`config.mk`:
```
export PLATFORM = ihp-sg13g2
export DESIGN_NAME = max7219_display_tx
export DESIGN_NICKNAME = d
export VERILOG_FILES = /design/src/rtl/max7219_pkg.sv /design/src/rtl/max7219_shift16.sv /design/src/rtl/max7219_display_tx.sv
export SDC_FILE = /design/constraint.sdc
export NUM_CORES = 1
export LEC_CHECK = 0
export BUFFER_PORTS_ARGS = -buffer_cell sg13g2_buf_4
export CAP_MARGIN = 20
export CORE_ASPECT_RATIO = 1.4
export CORE_MARGIN = 30
export CORE_UTILIZATION = 45
export CTS_CLUSTER_DIAMETER = 40
export CTS_CLUSTER_SIZE = 7
export DETAILED_ROUTE_END_ITERATION = 10
export HOLD_SLACK_MARGIN = 0.02
export SYNTH_ARGS = -nofsm -noshare
export SYNTH_HDL_FRONTEND = slang
export SYNTH_SLANG_ARGS = --single-unit
```
`constraint.sdc`:
```
create_clock -name i_clk -period 2.2 [get_ports i_clk]
set_clock_uncertainty 0.2 [all_clocks]
set_input_delay 0.11 -clock i_clk [delete_from_list [all_inputs] [get_ports i_clk]]
set_output_delay 0.11 -clock i_clk [all_outputs]
set_load 0.1 [all_outputs]
```
`src/rtl/max7219_pkg.sv`:
```
// Shared constants and types for the MAX7219 serial display transmitter.
// Frames are {4'h0, addr, data}; frames 0-4 configure the chip, 5-12 carry digits.
package max7219_pkg;

    localparam logic [3:0] ADDR_NOOP       = 4'h0;
    localparam logic [3:0] ADDR_DIGIT0     = 4'h1;
    localparam logic [3:0] ADDR_DECODE     = 4'h9;
    localparam logic [3:0] ADDR_INTENSITY  = 4'hA;
    localparam logic [3:0] ADDR_SCAN_LIMIT = 4'hB;
    localparam logic [3:0] ADDR_SHUTDOWN   = 4'hC;
    localparam logic [3:0] ADDR_TEST       = 4'hF;

    localparam int INIT_FRAMES  = 5;
    localparam int DIGIT_FRAMES = 8;

    localparam logic [3:0] LAST_INIT_FRAME   = 4'(INIT_FRAMES - 1);
    localparam logic [3:0] FIRST_DIGIT_FRAME = 4'(INIT_FRAMES);
    localparam logic [3:0] LAST_FRAME        = 4'(INIT_FRAMES + DIGIT_FRAMES - 1);

    typedef enum logic [1:0] {
        SEQ_IDLE,
        SEQ_FRAME,
        SEQ_SHIFT
    } seq_state_e;

    typedef enum logic [2:0] {
        SH_IDLE,
        SH_SCLK_LO,
        SH_SCLK_HI,
        SH_LATCH,
        SH_GAP
    } sh_state_e;

    function automatic logic [15:0] make_frame(input logic [3:0] addr, input logic [7:0] data);
        return {4'h0, addr, data};
    endfunction

endpackage

```
`src/rtl/max7219_shift16.sv`:
```
// Serialises one 16-bit frame MSB first: SCLK_HALF-cycle low/high sclk phases,
// then a SCLK_HALF-cycle load pulse and an equal gap with all lines quiet.
module max7219_shift16
    import max7219_pkg::*;
#(
    parameter int SCLK_HALF = 1
) (
    input  logic        i_clk,
    input  logic        i_reset,
    input  logic        i_start,
    input  logic [15:0] i_word,
    output logic        o_idle,
    output logic        o_dout,
    output logic        o_sclk,
    output logic        o_load
);

    localparam logic [7:0] PHASE_RELOAD = 8'(SCLK_HALF - 1);

    sh_state_e   state_q, state_d;
    logic [7:0]  phase_q, phase_d;
    logic [3:0]  bit_q, bit_d;
    logic [15:0] sr_q, sr_d;
    logic        sclk_q, sclk_d;
    logic        load_q, load_d;
    logic        phase_done;

    always_ff @(posedge i_clk) begin
        if (i_reset) begin
            state_q <= SH_IDLE;
            phase_q <= 8'd0;
            bit_q   <= 4'd0;
            sr_q    <= 16'd0;
            sclk_q  <= 1'b0;
            load_q  <= 1'b0;
        end else begin
            state_q <= state_d;
            phase_q <= phase_d;
            bit_q   <= bit_d;
            sr_q    <= sr_d;
            sclk_q  <= sclk_d;
            load_q  <= load_d;
        end
    end

    assign phase_done = (phase_q == 8'd0);

    always_comb begin
        state_d = state_q;
        phase_d = phase_q;
        bit_d   = bit_q;
        sr_d    = sr_q;
        sclk_d  = sclk_q;
        load_d  = load_q;
        case (state_q)
            SH_IDLE: begin
                if (i_start) begin
                    sr_d    = i_word;
                    sclk_d  = 1'b0;
                    load_d  = 1'b0;
                    bit_d   = 4'd15;
                    phase_d = PHASE_RELOAD;
                    state_d = SH_SCLK_LO;
                end
            end
            SH_SCLK_LO: begin
                if (phase_done) begin
                    sclk_d  = 1'b1;
                    phase_d = PHASE_RELOAD;
                    state_d = SH_SCLK_HI;
                end else begin
                    phase_d = phase_q - 8'd1;
                end
            end
            SH_SCLK_HI: begin
                if (phase_done) begin
                    sclk_d  = 1'b0;
                    phase_d = PHASE_RELOAD;
                    if (bit_q == 4'd0) begin
                        load_d  = 1'b1;
                        state_d = SH_LATCH;
                    end else begin
                        // dout is sr_q[15], so the shift moves the next bit out on the falling sclk
                        bit_d   = bit_q - 4'd1;
                        sr_d    = {sr_q[14:0], 1'b0};
                        state_d = SH_SCLK_LO;
                    end
                end else begin
                    phase_d = phase_q - 8'd1;
                end
            end
            SH_LATCH: begin
                if (phase_done) begin
                    load_d  = 1'b0;
                    phase_d = PHASE_RELOAD;
                    state_d = SH_GAP;
                end else begin
                    phase_d = phase_q - 8'd1;
                end
            end
            SH_GAP: begin
                if (phase_done) begin
                    phase_d = PHASE_RELOAD;
                    state_d = SH_IDLE;
                end else begin
                    phase_d = phase_q - 8'd1;
                end
            end
            default: state_d = SH_IDLE;
        endcase
    end

    // Idle also during the final gap cycle so back-to-back frames add no dead cycle.
    assign o_idle = (state_q == SH_IDLE) || ((state_q == SH_GAP) && phase_done);
    assign o_dout = sr_q[15];
    assign o_sclk = sclk_q;
    assign o_load = load_q;

endmodule

```
`src/rtl/max7219_display_tx.sv`:
```
// MAX7219 transmitter: configuration frames after reset, then eight digit frames
// from a snapshot of i_digits whenever the pending flag is set.
module max7219_display_tx
    import max7219_pkg::*;
#(
    parameter int         SCLK_HALF = 1,
    parameter logic [3:0] INTENSITY = 4'h8
) (
    input  logic        i_clk,
    input  logic        i_reset,
    input  logic [63:0] i_digits,
    input  logic        i_update,
    output logic        o_serial_dout,
    output logic        o_serial_clk,
    output logic        o_serial_load,
    output logic        o_busy,
    output logic        o_done
);

    seq_state_e  state_q, state_d;
    logic        pend_q, pend_d;
    logic [3:0]  frame_q, frame_d;
    logic [63:0] snap_q, snap_d;
    logic        done_q, done_d;
    logic        sh_start;
    logic        sh_idle;
    logic [15:0] frame_word;
    logic [2:0]  digit_idx;

    always_ff @(posedge i_clk) begin
        if (i_reset) begin
            state_q <= SEQ_IDLE;
            pend_q  <= 1'b1;
            frame_q <= 4'd0;
            snap_q  <= 64'd0;
            done_q  <= 1'b0;
        end else begin
            state_q <= state_d;
            pend_q  <= pend_d;
            frame_q <= frame_d;
            snap_q  <= snap_d;
            done_q  <= done_d;
        end
    end

    // Frame index 12 wraps to digit index 7 in three bits.
    assign digit_idx = frame_q[2:0] - FIRST_DIGIT_FRAME[2:0];

    always_comb begin
        case (frame_q)
            4'd0:                frame_word = make_frame(ADDR_SHUTDOWN, 8'h01);
            4'd1:                frame_word = make_frame(ADDR_DECODE, 8'h00);
            4'd2:                frame_word = make_frame(ADDR_SCAN_LIMIT, 8'h07);
            4'd3:                frame_word = make_frame(ADDR_INTENSITY, {4'h0, INTENSITY});
            4'd4:                frame_word = make_frame(ADDR_TEST, 8'h00);
            4'd13, 4'd14, 4'd15: frame_word = make_frame(ADDR_NOOP, 8'h00);
            default:             frame_word = make_frame(ADDR_DIGIT0 + {1'b0, digit_idx},
                                                         snap_q[{digit_idx, 3'b000} +: 8]);
        endcase
    end

    always_comb begin
        state_d  = state_q;
        pend_d   = pend_q | i_update;
        frame_d  = frame_q;
        snap_d   = snap_q;
        done_d   = 1'b0;
        sh_start = 1'b0;
        case (state_q)
            SEQ_IDLE: begin
                if (pend_q) begin
                    state_d = SEQ_FRAME;
                    // Frame 0 here means init; the flag is consumed when the refresh begins.
                    if (frame_q != 4'd0) begin
                        pend_d  = i_update;
                        snap_d  = i_digits;
                        frame_d = FIRST_DIGIT_FRAME;
                    end
                end
            end
            SEQ_FRAME: begin
                sh_start = 1'b1;
                state_d  = SEQ_SHIFT;
            end
            SEQ_SHIFT: begin
                if (sh_idle) begin
                    if ((frame_q == LAST_INIT_FRAME) && pend_q) begin
                        pend_d  = i_update;
                        snap_d  = i_digits;
                        frame_d = FIRST_DIGIT_FRAME;
                        state_d = SEQ_FRAME;
                    end else if ((frame_q == LAST_INIT_FRAME) || (frame_q == LAST_FRAME)) begin
                        frame_d = FIRST_DIGIT_FRAME;
                        done_d  = 1'b1;
                        state_d = SEQ_IDLE;
                    end else begin
                        frame_d = frame_q + 4'd1;
                        state_d = SEQ_FRAME;
                    end
                end
            end
            default: state_d = SEQ_IDLE;
        endcase
    end

    max7219_shift16 #(
        .SCLK_HALF(SCLK_HALF)
    ) u_shift (
        .i_clk  (i_clk),
        .i_reset(i_reset),
        .i_start(sh_start),
        .i_word (frame_word),
        .o_idle (sh_idle),
        .o_dout (o_serial_dout),
        .o_sclk (o_serial_clk),
        .o_load (o_serial_load)
    );

    assign o_busy = (state_q != SEQ_IDLE);
    assign o_done = done_q;

endmodule

```
After elaboration in Yosys (flattened, before gate mapping)
Cells that the tools add are included.
Word-level totals
  register bits: 105
Operators by class
  bitwise logic cells: 3
  mux-type cells: 49
  reduce and logical (&&, ||, !) cells: 27
  add/subtract/negate cells: 5
  eq/ne operators: 25
  shift-type cells: 1
Operators with widths (count)
  $mux W64: 4
  $pmux W64 S2: 1
  $pmux W12 S6: 1
  $shiftx A64 B7 Y8: 1
  $mux W16: 3
  $mux W4: 8
  $pmux W16 S2: 1
  $eq A4 B4 Y1 const B: 4
  $mux W8: 2
  $pmux W4 S2: 2
  $pmux W8 S2: 1
  $mux W3: 5
  $pmux W3 S5: 1
  $reduce_and A5 Y1: 3
  $mux W1: 13
  $ne A2 B2 Y1 const B: 6
  $reduce_and A4 Y1: 3
  $ne A2 B1 Y1 const B: 5
  $eq A4 B2 Y1 const B: 2
  $logic_not A4 Y1: 2
  $logic_not A8 Y1: 1
  $reduce_bool A2 Y1: 4
  $reduce_or A4 Y1: 2
  $sub A8 B1 Y8 const B: 1
  25 further kinds: 34

Logic depth before layout (Yosys ltp)
Gate-level depths: netlist of run 1.
  depth after elaboration: 6
  mapped depth: 9
  mapped depth without buffers: 5

Modules after synthesis
From an unflattened synthesis of run 1, not the netlist that was laid out.
Second synthesis, totals
  cells, all modules: 657
  area, all modules: 10539.3 um^2
Modules (own cells, without submodules)
  max7219_display_tx: times used 1, cells an instance 440, sequential area each 3527.2 um^2, area each 7035.8 um^2
  max7219_shift16: times used 1, cells an instance 217, sequential area each 1616.6 um^2, area each 3503.6 um^2

Worst setup path before layout of run 1
No wires, ideal clock.
  path type: reg-to-reg
  from: register state_q[1]
  to: register snap_q[0]
  arrival: 1.308 ns
  slack: 0.570 ns
  clock period less this slack: 1.630 ns
  data required time: 1.878 ns
  library setup time: 0.122 ns
  stages on the path, launching flop included: 8
  cell sequence: dfrbpq_1 -> buf_1 -> or2_1 -> or3_1 -> o21ai_1 -> buf_8 -> buf_16 -> mux2_1
On the way
  word-level cells in the longest chain between the ends: 3
  elaborated cells on any way between the ends: 9
RTL lines
  start, declared: line max7219_display_tx.sv:20  | seq_state_e state_q, state_d;
  start signal, assigned: line max7219_display_tx.sv:38  | state_q <= state_d;
  $eq A2 B2 Y1 / $logic_not A2 Y1 (equally long branches): line max7219_display_tx.sv:69  | case (state_q)
  $ne A2 B2 Y1 (no line) / $reduce_bool A2 Y1 (equally long branches)
  $reduce_and A5 Y1 (no line)
  end signal, assigned: line max7219_display_tx.sv:41  | snap_q <= snap_d;
  end, declared: line max7219_display_tx.sv:23  | logic [63:0] snap_q, snap_d;
Parallel ways exist; a longest one is shown, timed or not.
A chain may end at the register's enable or synchronous reset.

Worst setup path after layout of run 1
  from: register u_shift.phase_q[0]
  to: register snap_q[60]
On the way
  word-level cells in the longest chain between the ends: 5
RTL lines
  start, declared: line max7219_shift16.sv:21  | logic [7:0] phase_q, phase_d;
  start signal, assigned: line max7219_shift16.sv:38  | phase_q <= phase_d;
  $logic_not A8 Y1: line max7219_shift16.sv:46  | assign phase_done = (phase_q == 8'd0);
  $logic_and A1 B1 Y1: line max7219_shift16.sv:114  | assign o_idle = (state_q == SH_IDLE) || ((state_q == SH_GAP) && phase_done);
  $logic_or A1 B1 Y1: line max7219_shift16.sv:114
  $ne A2 B2 Y1 (no line)
  $reduce_and A5 Y1 (no line)
Every way passes these cells.

==> results of run 1 <==
worst max path at each step:
stage                                          startpoint                      end  slack (ns)  depth (start not counted)
after floorplan                   state_q[1]$_SDFFE_PP0P_   snap_q[0]$_SDFFE_PP0P_        0.57                          7
after global placement    u_shift.phase_q[0]$_SDFFE_PP0P_  snap_q[59]$_SDFFE_PP0P_        0.34                          8
after detailed placement  u_shift.phase_q[0]$_SDFFE_PP0P_  snap_q[11]$_SDFFE_PP0P_        0.27                          8
after CTS                 u_shift.phase_q[0]$_SDFFE_PP0P_  snap_q[60]$_SDFFE_PP0P_        0.26                          8
after global routing      u_shift.phase_q[0]$_SDFFE_PP0P_  snap_q[60]$_SDFFE_PP0P_        0.21                          8
final                     u_shift.phase_q[0]$_SDFFE_PP0P_  snap_q[60]$_SDFFE_PP0P_        0.25                          8
flip-flops by register name (all words and copies together), names as in the netlist:
signal           count
snap_q              64
u_shift.sr_q        16
u_shift.phase_q      8
frame_q              4
u_shift.bit_q        4
u_shift.state_q      3
state_q              2
o_done               1
pend_q               1
u_shift.o_load       1
u_shift.o_sclk       1
final cells by class:
cell class / count / area share
multi-input combinational: 464 / 0.360
sequential: 105 / 0.353
timing repair buffer: 196 / 0.176
tie: 105 / 0.0523
clock buffer: 17 / 0.0514
inverter: 12 / 0.00448
clock inverter: 7 / 0.00262
metrics by stage:
stage	total power, mW	std cells	worst slack (ns)	hold WS (ns)	utilization
after floorplan	6.24	737	0.570	0.0178	-
after global placement	6.40	816	0.339	0.0806	0.518
after detailed placement	6.47	816	0.275	0.0838	0.518
after CTS	8.21	906	0.262	0.0945	0.594
after global routing	8.56	906	0.206	0.116	0.594
final	8.18	906	0.249	0.0941	0.594
power by group through the flow:
stage	logic, mW	registers [mW]	clock network [mW]
5_1_grt	2.95	3.86	1.75
6_report	2.73	3.80	1.65
3_3_place_gp	2.58	3.81	0
3_5_place_dp	2.64	3.83	0
4_1_cts	2.72	3.81	1.68
2_1_floorplan	2.52	3.72	0
placed cells by master (no fill, tap or decap), types with 3 or more instances in the layout:
cell type	Yosys	routed
buf_1	34	53
xnor2_1	6	6
nor4_2	3	3
mux2_1	72	72
nor3_1	18	18
nand2b_1	7	7
inv_1	12	19
a21oi_1	34	34
nor2b_1	139	139
nor2_1	36	36
a22oi_1	10	10
o21ai_1	29	29
dfrbpq_1	105	105
buf_16	6	16
nand3_1	9	9
mux4_1	7	7
tiehi	1	105
buf_2	6	4
buf_4	3	72
dlygate4sd3_1	0	66
a221oi_1	12	12
nand3b_1	3	3
nand2_1	24	24
nor4_1	14	14
or2_1	10	10
a21o_1	6	6
or3_1	6	6
and2_1	8	8
cells in the mapped netlist:
cell / number / area share
inv_1: 12 / 0.0059
a21oi_2: 2 / 0.0026
mux2_1: 72 / 0.12
nor2_1: 36 / 0.023
nor4_2: 3 / 0.0059
o21ai_1: 29 / 0.024
or3_1: 6 / 0.0069
and2_1: 8 / 0.0065
or2_1: 10 / 0.0082
a22oi_1: 10 / 0.0098
a21oi_1: 34 / 0.028
buf_4: 3 / 0.0039
buf_8: 2 / 0.0042
a221oi_1: 12 / 0.016
nand2b_1: 7 / 0.0057
nand2b_2: 1 / 0.0013
mux4_1: 7 / 0.024
nand3b_1: 3 / 0.0034
nor2b_1: 139 / 0.11
tiehi: 1 / 0.00065
nor4_1: 14 / 0.014
nor3_2: 2 / 0.0029
nor3_1: 18 / 0.015
xnor2_1: 6 / 0.0078
nand2_2: 1 / 0.00098
or4_1: 2 / 0.0026
and3_1: 1 / 0.0011
buf_1: 34 / 0.022
dfrbpq_1: 105 / 0.46
buf_2: 6 / 0.0049
buf_16: 6 / 0.024
nor2_2: 1 / 0.00098
nand4_1: 1 / 0.00098
nand3_1: 9 / 0.0073
a21o_1: 6 / 0.0069
nand2_1: 24 / 0.016
worst register-to-register path, stage by stage (launching register included):
cell      delay [ns]
dfrbpq_1        0.22
nor4_2          0.25
a21oi_2         0.16
nand2b_2        0.17
o21ai_1         0.16
buf_8           0.13
buf_4           0.12
buf_1           0.22
mux2_1          0.22
metal layers:
layer   global-route usage  share of wire  vias up
Metal5                   0       0.000091        -
Metal4            0.000184          0.028        2
Metal3              0.0918           0.40       91
Metal2               0.171           0.57     2292
Metal1                   -              -     2698
cells by family after synthesis:
logic type / after synthesis
mux: 79
simple gates: 286
compound gates: 93
buf+inv: 63
flops: 105
xor+xnor: 6
other cells: 1
timing repair:
action                     CTS  global route
setup endpoints to repair    0             0
setup buffers                0             0
resized for setup            0             0
hold endpoints to repair    76             0
hold buffers                66             0
==> metrics.md, run 1 <==
| Metric | Value |
|---|---|
| Outcome | `finished, violations left` |
| Failing checks | `fanout limit` |
| Crit-path max FO | `8` |
| N_taps | `0` |
| RSZ-0062 raised after global routing | `false` |
| Via count | `5083` |
| HPWL after DPL | `17400 um` |
| Antenna cells | `0` |
| Sequential share of power | `0.464` |
| Sum of negative setup slack | `0 ns` |
| Final std cell area, no fill | `between 10000 and 15000 um2` |
| Critical path required time | `roughly 2.2 ns` |
| Worst R2R End | `snap_q[60]$_SDFFE_PP0P_` |
| Remaining DRCs | `0` |
| Reg2Reg Depth | `8` |
| Share of cells above drive strength 1 | `0.115` |
| Area of the multi-input gates | `5240 um2` |
| DIE AREA | `47400 um2` |
| WS Path Type | `flop to flop` |
| Post-route antenna net violation count | `0` |
| Fin crit period | `approximately 2 ns` |
| Total clock sinks | `105` |
| Crit-path slowest cell | `nor4_2` |
| Critical path's top delay family | `buffers and inverters` |
| Mapped Cells | `around 630` |
| Hold Path Stages | `2` |
| CTS tree | `done` |
| Largest net degree at the start of global routing | `17` |
| Largest family of logic cells by synthesized area | `simple AND/OR/NAND/NOR gates` |
| Placeable Area | `24500 um2` |
| IO buf count | `a little over 70` |
| Simple-Gate Fraction of Synth Area | `0.236` |
| Register area | `5140 um2` |
| Yosys Warn Count | `1` |
| Int Power | `roughly 6.1 mW` |
| Pins over their fanout limit | `1` |
| Switch share | `0.253` |
| Hold wc startpoint | `u_shift.o_load$_SDFFE_PP0P_` |
| Initial core utilization | `0.453` |
| Synth unique cells | `36` |
| Slew Limit Fails | `0` |
| Vert. Die Dim | `246 um` |
| Wire per inst | `24.2 um` |
| Clk buf depth | `2` |
| Compound-cell area share of the yosys netlist | `0.0863` |
| Placed inst area | `roughly 13000 um2` |
| H-tree levels | `4` |
| Clock transition at path regs | `about 0.03 ns` |
| Fill count | `1258` |
| Fin. Hold Viols | `0` |
| Register area share after synthesis | `0.462` |
| Gr ovfl total | `0` |
| Startpoint types | `flop` |
| Pwr/cell area | `around 560 nW/um2` |
| Num CTS Buffers | `17` |
| Wire length on Metal3 | `8760 um` |
| Critical Path AT | `1.93 ns` |
| Vias in the first global route | `5377` |
| Iteration-0 DRC Markers | `240` |
| Count of state elements after synthesis | `105` |
| Hold Crit Class | `flop to flop` |
| Worst-Skew Late Latency | `0.30 ns` |
| Critical path, cell by cell | `nor4_2 -> a21oi_2 -> nand2b_2 -> o21ai_1 -> buf_8 -> buf_4 -> buf_1 -> mux2_1` |
| Initial antenna violation count | `0` |
| Site row count | `49` |
| RR Startpoint | `u_shift.phase_q[0]$_SDFFE_PP0P_` |
| WL Metal4 | `between 600 and 700 um` |
| Critical Path Max Stage Delay | `0.25 ns` |
| Tcrit/Tclk final | `0.887` |
| Wl on Metal2 | `about 13000 um` |
| Average size of a mapped cell | `17.6 um2` |
| Worst Hold Path EP | `u_shift.o_load$_SDFFE_PP0P_` |
| Final setup vio count | `0` |
| Sw Pwr | `2.07 mW` |
| Global-route wire length before repair | `roughly 35000 um` |
| # IOs | `72` |
| Fmax | `513 MHz` |
| Combinational share of power | `0.334` |
| Clock network fraction of design power | `0.202` |
| Multiplexer share of the synthesized area | `0.141` |
| Die width | `around 190 um` |
| Worst Tran Pin Value | `0.338 ns` |
| Xor/xnor cell area share of the yosys netlist | `0.00783` |
| Drt total wl | `21900 um` |
| Flop2flop setup slack | `0.25 ns` |
| Routability cong. | `0.521` |
| Slew HR | `0.865` |
| Nets@finish | `around 970` |
| Vias per cell | `5.61` |
| Worst vdd ir | `8.65 mV` |
| Layout area overhead | `31.0%` |
| P_leak | `729 nW` |
| Crit. End Element | `flop` |
| Total GRT Usage | `0.0638` |
| CTS Root Cell | `buf_8` |
| Worst path bufs/invs | `3` |
| DRT Pass-1 Iters | `5` |
| Synthesized area | `around 11000 um2` |
| MaxCap Viol Count | `0` |
Note: power is estimated with default switching activity, not from simulation.
==> inputs of run 2 (changes only) <==
--- a/config.mk
+++ b/config.mk
@@ -5,6 +5,7 @@
 export SDC_FILE = /design/constraint.sdc
 export NUM_CORES = 1
 export LEC_CHECK = 0
+export ABC_CLOCK_PERIOD_IN_PS = 2200
 export BUFFER_PORTS_ARGS = -buffer_cell sg13g2_buf_4
 export CAP_MARGIN = 20
 export CORE_ASPECT_RATIO = 1.4
@@ -14,6 +15,8 @@
 export CTS_CLUSTER_SIZE = 7
 export DETAILED_ROUTE_END_ITERATION = 10
 export HOLD_SLACK_MARGIN = 0.02
+export PLACE_DENSITY = 0.64
+export RECOVER_POWER = 100
 export SYNTH_ARGS = -nofsm -noshare
 export SYNTH_HDL_FRONTEND = slang
 export SYNTH_SLANG_ARGS = --single-unit
==> run 2 against run 1 <==
Against the previous run: the flow still finishes with violations (fanout limit); register-to-register slack got worse by 0.05 ns; flip-flop and latch count unchanged; global-route usage increased by 0.072 points; sequential power barely moved; count of clock-buffer cells in the layout stayed put; setup slack got worse by 0.048 ns; clock power is essentially flat; largest cell class unchanged.
==> metrics.md, run 2 (synthesis gave the netlist of run 1 again) <==
| Metric | Value |
|---|---|
| Slew Limit Fails | `0 (unchanged)` |
| Largest net degree at the start of global routing | `17 (unchanged)` |
| Clock transition at path regs | `0.03 ns (about the same)` |
| Switch share | `0.252 (-0.000630)` |
| Initial core utilization | `0.453 (unchanged)` |
| H-tree levels | `4 (unchanged)` |
| Num CTS Buffers | `17 (unchanged)` |
| Placeable Area | `24500 um2 (unchanged)` |
| Most frequent cells in the layout | `nor2b_1 (139), dfrbpq_1 (105), tiehi (105), mux2_1 (72)` |
| Critical Path Start | `u_shift.phase_q[0]$_SDFFE_PP0P_` |
| Commonest non-fill, non-tap cell in the layout | `nor2b_1` |
| Wl on Metal2 | `13200 um (+5.1%)` |
| Total Power | `8.14 mW (-0.53%)` |
| Gr ovfl total | `0 (unchanged)` |
| Cts repair resizes | `0 (unchanged)` |
| Sum of negative setup slack | `0 ns (unchanged)` |
| Clk buf depth | `2 (unchanged)` |
| Fin. Hold Viols | `0 (unchanged)` |
| Total GRT Usage | `0.0645 (+0.000719)` |
| Vias per cell | `5.50 (-2.0%)` |
| Slew HR | `0.826 (-0.0387)` |
| Hold Crit Class | `flop to flop` |
| Pwr/cell area | `560 nW/um2 (-0.17%)` |
| Crit-path max FO | `8 (unchanged)` |
| Top Layer Used | `Metal4` |
| Via count | `4992 (-1.8%)` |
| MaxCap Viol Count | `0 (unchanged)` |
| Startpoint types | `flop` |
| Drt total wl | `22300 um (+1.8%)` |
| Reg2Reg Depth | `8 (unchanged)` |
| Fmax | `500 MHz (-2.4%)` |
| DIE AREA | `47400 um2 (unchanged)` |
| Layout area overhead | `30.5%` |
| Wire per inst | `24.6 um (+1.6%)` |
| Worst Tran Pin Value | `0.436 ns (+0.0971 ns)` |
| Pins over their fanout limit | `1 (unchanged)` |
| Sequential share of power | `0.466 (+0.002)` |
| Critical path required time | `2.18 ns (about the same)` |
| Remaining DRCs | `0 (unchanged)` |
| Vert. Die Dim | `246 um (unchanged)` |
| Nets@finish | `970 (+0.21%)` |
| CP Capture Point | `snap_q[39]$_SDFFE_PP0P_` |
| Largest regs | `snap_q x64, u_shift.sr_q x16, u_shift.phase_q x8` |
| HPWL after DPL | `17400 um (about the same)` |
| CTS tree | `done` |
| Flip-flop count of the largest register after layout | `64 (unchanged)` |
| Share of cells above drive strength 1 | `0.104 (-0.0113)` |
| Global-route wire length before repair | `35100 um (+0.54%)` |
| Failing checks | `fanout limit` |
| Vias in the first global route | `5332 (-0.84%)` |
| Outcome | `finished, violations left` |
| Flop2flop setup slack | `0.20 ns (-0.05 ns)` |
| Wire length on Metal3 | `8500 um (-2.9%)` |
| RSZ-0062 raised after global routing | `false` |
| Site row count | `49 (unchanged)` |
| IO buf count | `71 (unchanged)` |
| Sw Pwr | `2.05 mW (-0.78%)` |
| Most flops, register | `snap_q` |
| Worst R2R End | `snap_q[39]$_SDFFE_PP0P_` |
| Placed instance count | `818 (+0.25%)` |
| N_taps | `0 (unchanged)` |
| Die width | `193 um (unchanged)` |
| Post-route non-filler standard cell count | `908 (+0.22%)` |
| Fin crit period | `2.00 ns (+0.0484 ns)` |
| RR Startpoint | `u_shift.phase_q[0]$_SDFFE_PP0P_` |
| Combinational share of power | `0.333 (about the same)` |
| Worst vdd ir | `19.7 mV (+130%)` |
| Register area | `5140 um2 (unchanged)` |
| Total clock sinks | `105 (unchanged)` |
| CTS Root Cell | `buf_8` |
| Post-route antenna net violation count | `0 (unchanged)` |
| Iteration-0 DRC Markers | `279 (+16%)` |
| Antenna cells | `0 (unchanged)` |
| Critical Path AT | `1.98 ns (+0.05 ns)` |
| WL Metal4 | `625 um (+2.1%)` |
| Crit. End Element | `flop` |
| Int Power | `6.08 mW (-0.45%)` |
| P_leak | `733 nW (+0.57%)` |
| Tcrit/Tclk final | `0.909 (+0.0220)` |
| Worst-Skew Late Latency | `0.29 ns (about the same)` |
| Fill count | `1257 (-0.079%)` |
| DRT Pass-1 Iters | `5 (unchanged)` |
| Area of the multi-input gates | `5220 um2 (-0.42%)` |
| Initial antenna violation count | `0 (unchanged)` |
| # IOs | `72 (unchanged)` |
| Postcts setup bufs | `0 (unchanged)` |
| Final setup vio count | `0 (unchanged)` |
| Clock network fraction of design power | `0.201 (about the same)` |
| WS Path Type | `flop to flop` |
| Routability cong. | `0.524 (+0.50%)` |
[run 2: how the worst min path moves through the flow]
stage,cells past startpoint,to,slack (ns),startpoint
floorplan,2,pend_q$_SDFF_PP1_,0.02,i_update
global placement,2,u_shift.o_load$_SDFFE_PP0P_,0.08,u_shift.o_load$_SDFFE_PP0P_
detailed placement,2,u_shift.o_load$_SDFFE_PP0P_,0.09,u_shift.o_load$_SDFFE_PP0P_
CTS,1,u_shift.state_q[0]$_SDFFE_PP0P_,0.09,u_shift.state_q[2]$_SDFFE_PP0P_
global route,2,u_shift.o_load$_SDFFE_PP0P_,0.10,u_shift.o_load$_SDFFE_PP0P_
finish,2,u_shift.o_load$_SDFFE_PP0P_,0.08,u_shift.o_load$_SDFFE_PP0P_
[run 2: final cells by class]
cell class                 instances  area share
tie                              105      0.0525
sequential                       105       0.354
inverter                          12     0.00450
clock inverter                     7     0.00263
clock buffer                      17      0.0516
multi-input combinational        464       0.360
timing repair buffer             198       0.175
[run 2: repair_timing]
item	CTS	global route
endpoints found under the setup margin	0	0
endpoints found under the hold margin	69	0
hold buffers	66	0
[run 2: power groups by stage]
stage / Clock (mW) / Sequential (mW) / Combinational (mW)
final: 1.64 / 3.79 / 2.71
after detailed placement: 0 / 3.82 / 2.66
after global routing: 1.74 / 3.85 / 2.93
after floorplan: 0 / 3.72 / 2.52
after global placement: 0 / 3.80 / 2.60
after CTS: 1.68 / 3.80 / 2.74
[run 2: per-stage QoR]
step | util | worst slack [ns] | instance area (um2) | hold slack [ns]
floorplan | - | 0.570 | 11900 | 0.0178
CTS | 0.594 | 0.210 | 14600 | 0.0938
detailed placement | 0.518 | 0.230 | 12700 | 0.0857
global placement | 0.518 | 0.285 | 12700 | 0.0789
finish | 0.592 | 0.201 | 14500 | 0.0834
global route | 0.592 | 0.0580 | 14500 | 0.101
[run 2: worst max-delay path, stage by stage, from the launching register on]
cell and delay [ns]:
dfrbpq_1 0.21, nor4_2 0.25, a21oi_2 0.15, nand2b_1 0.16
o21ai_1 0.19, buf_8 0.13, buf_1 0.14, buf_1 0.23
mux2_1 0.21
[run 2: routing by layer]
layer,track usage,vias to the layer above
Metal1,-,2707
Metal2,0.179,2181
Metal3,0.0886,104
Metal4,0,0
Metal5,0,-
==> inputs of run 3 (changes only) <==
--- a/config.mk
+++ b/config.mk
@@ -9,7 +9,7 @@
 export BUFFER_PORTS_ARGS = -buffer_cell sg13g2_buf_4
 export CAP_MARGIN = 20
 export CORE_ASPECT_RATIO = 1.4
-export CORE_MARGIN = 30
+export CORE_MARGIN = 20
 export CORE_UTILIZATION = 45
 export CTS_CLUSTER_DIAMETER = 40
 export CTS_CLUSTER_SIZE = 7
==> run 3 against run 2 <==
Against the previous run: the flow still finishes with violations (fanout limit); flip-flop and latch count did not move; final area grew 0.31%; via count rose by 0.42%; register-to-register slack worse by 0.07 ns; die area decreased by 18%; total power is 0.46% higher; count of clock-buffer cells in the layout stayed put; global-route usage increased by 1.1 points.
==> metrics.md, run 3 (synthesis gave the netlist of run 1 again) <==
| Metric | Value |
|---|---|
| WS Path Type | `flop to flop` |
| Hold Path Stages | `2 (unchanged)` |
| Antenna cells | `0 (unchanged)` |
| Worst-Skew Late Latency | `0.30 ns (about the same)` |
| Fmax | `483 MHz (-3.3%)` |
| Iteration-0 DRC Markers | `267 (-4.3%)` |
| RR Startpoint | `u_shift.phase_q[0]$_SDFFE_PP0P_` |
| Final setup margin | `0.132 ns (-0.0690 ns)` |
| Sequential share of power | `0.466 (about the same)` |
| Crit-path slowest cell | `dlygate4sd3_1` |
| RSZ-0062 raised after global routing | `false` |
| Sum of negative setup slack | `0 ns (unchanged)` |
| Clock transition at path regs | `0.03 ns (about the same)` |
| Fin crit period | `2.07 ns (+0.0690 ns)` |
| Outcome | `finished, violations left` |
| DIE AREA | `39100 um2 (-18%)` |
| Routability cong. | `0.537 (+2.6%)` |
| Worst Hold Path EP | `u_shift.o_load$_SDFFE_PP0P_` |
| H-tree levels | `4 (unchanged)` |
| Die width | `173 um (-10%)` |
| Gr ovfl total | `0 (unchanged)` |
| Most flops, register | `snap_q` |
| Pins over their fanout limit | `1 (unchanged)` |
| Global-route wire length before repair | `33900 um (-3.2%)` |
| Wire per inst | `23.8 um (-3.3%)` |
| Critical path, cell by cell | `nor4_2 -> a21oi_2 -> nand2b_1 -> o21ai_1 -> buf_8 -> buf_4 -> mux2_1 -> dlygate4sd3_1` |
| Startpoint types | `flop` |
| Via count | `5013 (+0.42%)` |
| Clk buf depth | `2 (unchanged)` |
| Clock network fraction of design power | `0.203 (+0.002)` |
| Post-route antenna net violation count | `0 (unchanged)` |
| Tcrit/Tclk final | `0.940 (+0.0314)` |
| Hold wc startpoint | `u_shift.o_load$_SDFFE_PP0P_` |
| Switch share | `0.253 (+0.00101)` |
| Initial antenna violation count | `0 (unchanged)` |
| Reg2Reg Depth | `8 (unchanged)` |
| MaxCap Viol Count | `0 (unchanged)` |
| Flip-flop count of the largest register after layout | `64 (unchanged)` |
| Share of cells above drive strength 1 | `0.0999 (-0.00363)` |
| Drt total wl | `21700 um (-2.9%)` |
| Critical path required time | `2.18 ns (about the same)` |
| DRT Pass-1 Iters | `4 (-1)` |
| P_leak | `704 nW (-4.0%)` |
| Nets@finish | `973 (+0.31%)` |
| Critical Path Max Stage Delay | `0.38 ns (+0.13 ns)` |
| Fin. Hold Viols | `0 (unchanged)` |
| Largest net degree at the start of global routing | `17 (unchanged)` |
| Critical Path AT | `2.05 ns (+0.07 ns)` |
| Flop2flop setup slack | `0.13 ns (-0.07 ns)` |
| Vert. Die Dim | `226 um (-8.1%)` |
| Total clock sinks | `105 (unchanged)` |
| CTS Root Cell | `buf_8` |
| Slew Limit Fails | `0 (unchanged)` |
| Cts repair resizes | `0 (unchanged)` |
| Total GRT Usage | `0.0759 (+0.0113)` |
| N_taps | `0 (unchanged)` |
| Vias in the first global route | `5139 (-3.6%)` |
| IO buf count | `71 (unchanged)` |
| Worst vdd ir | `7.47 mV (-62%)` |
| Worst R2R End | `snap_q[26]$_SDFFE_PP0P_` |
| Commonest non-fill, non-tap cell in the layout | `nor2b_1` |
| Postcts setup bufs | `0 (unchanged)` |
| Hold Crit Class | `flop to flop` |
| Crit-path max FO | `8 (unchanged)` |
| Worst Tran Pin Value | `0.505 ns (+0.0696 ns)` |
| Num CTS Buffers | `17 (unchanged)` |
| Combinational share of power | `0.332 (about the same)` |
| Vias per cell | `5.50 (about the same)` |
| Site row count | `48 (-2.0%)` |
| Placed inst area | `12700 um2 (about the same)` |
| CTS tree | `done` |
| Failing checks | `fanout limit` |
| Initial core utilization | `0.463 (+0.00944)` |
| Layout area overhead | `30.9%` |
| Final std cell area, no fill | `14600 um2 (+0.31%)` |
| Largest regs | `snap_q x64, u_shift.sr_q x16, u_shift.phase_q x8` |
| Total Power | `8.17 mW (+0.46%)` |
| Final Core Density | `0.606 (+0.0142)` |
| Crit. End Element | `flop` |
| Int Power | `6.10 mW (+0.32%)` |
| Placeable Area | `24000 um2 (-2.0%)` |
| Most frequent cells in the layout | `nor2b_1 (139), dfrbpq_1 (105), tiehi (105), mux2_1 (72), dlygate4sd3_1 (69)` |
| Pwr/cell area | `561 nW/um2 (+0.14%)` |
| HPWL after DPL | `16600 um (-4.4%)` |
| # IOs | `72 (unchanged)` |
| Sw Pwr | `2.07 mW (+0.86%)` |
| Slew HR | `0.799 (-0.0277)` |
| Remaining DRCs | `0 (unchanged)` |
| Placement Setup Slack | `0.282 ns (+0.0520 ns)` |
| Final setup vio count | `0 (unchanged)` |
==> run 3: cell count changes in the layout (fill, tap and decap cells not counted) <==
cell and delta:
a21oi_1 -1, a21oi_2 +1, buf_1 +2, buf_2 -3, buf_4 +1, dlygate4sd3_1 +3, nand2_1 +1, nand2_2 -1
nor3_1 +1, nor3_2 -1
==> run 3: worst max-delay path by stage <==
stage                                          startpoint  cells after the start                       to
after detailed placement  u_shift.phase_q[0]$_SDFFE_PP0P_                      8  snap_q[48]$_SDFFE_PP0P_
final                     u_shift.phase_q[0]$_SDFFE_PP0P_                      8  snap_q[26]$_SDFFE_PP0P_
after global routing      u_shift.phase_q[0]$_SDFFE_PP0P_                      8  snap_q[26]$_SDFFE_PP0P_
after floorplan                   state_q[1]$_SDFFE_PP0P_                      7   snap_q[0]$_SDFFE_PP0P_
after CTS                 u_shift.phase_q[0]$_SDFFE_PP0P_                      8  snap_q[26]$_SDFFE_PP0P_
after global placement    u_shift.phase_q[0]$_SDFFE_PP0P_                      8  snap_q[50]$_SDFFE_PP0P_
==> run 3: metrics by stage <==
step           hold slack [ns]  cells
3_5_place_dp            0.0832    818
3_3_place_gp            0.0731    818
6_report                0.0807    911
2_1_floorplan           0.0178    737
4_1_cts                 0.0913    911
5_1_grt                  0.106    911
==> run 3: layout make-up <==
class,instances,area (um2)
Tie cell,105,762
Timing Repair Buffer,201,2590
Clock inverter,7,38.1
Inverter,12,65.3
Multi-Input combinational cell,464,5210
Clock buffer,17,749
Sequential cell,105,5140
Fill cell,1200,9480
==> run 3: power groups by stage <==
stage / clock network (mW) / registers [mW] / logic, mW
global placement: 0 / 3.82 / 2.60
finish: 1.66 / 3.80 / 2.71
floorplan: 0 / 3.72 / 2.52
detailed placement: 0 / 3.84 / 2.65
global route: 1.76 / 3.86 / 2.94
CTS: 1.69 / 3.81 / 2.75
==> run 3: critical path, delay by kind of cell (launching register included) <==
kind                   cells  cell delay, ns
buffers and inverters      3            0.63
AO/OA/AOI/OAI              2            0.34
AND/OR/NAND/NOR            2            0.41
flip-flops                 1            0.21
multiplexers               1            0.16
==> run 3: routing by layer <==
layer | vias up | share of wire | track usage | routed length [um]
Metal4 | 2 | 0.023 | 0.00163 | 508
Metal2 | 2210 | 0.60 | 0.217 | 13000
Metal3 | 87 | 0.37 | 0.100 | 8120
Metal5 | - | 0.00028 | 0 | 6
Metal1 | 2714 | - | - | -
==> run 3: repair_timing <==
action	CTS	global route
setup endpoints to repair	0	0
hold endpoints to repair	72	0
hold buffers	69	0
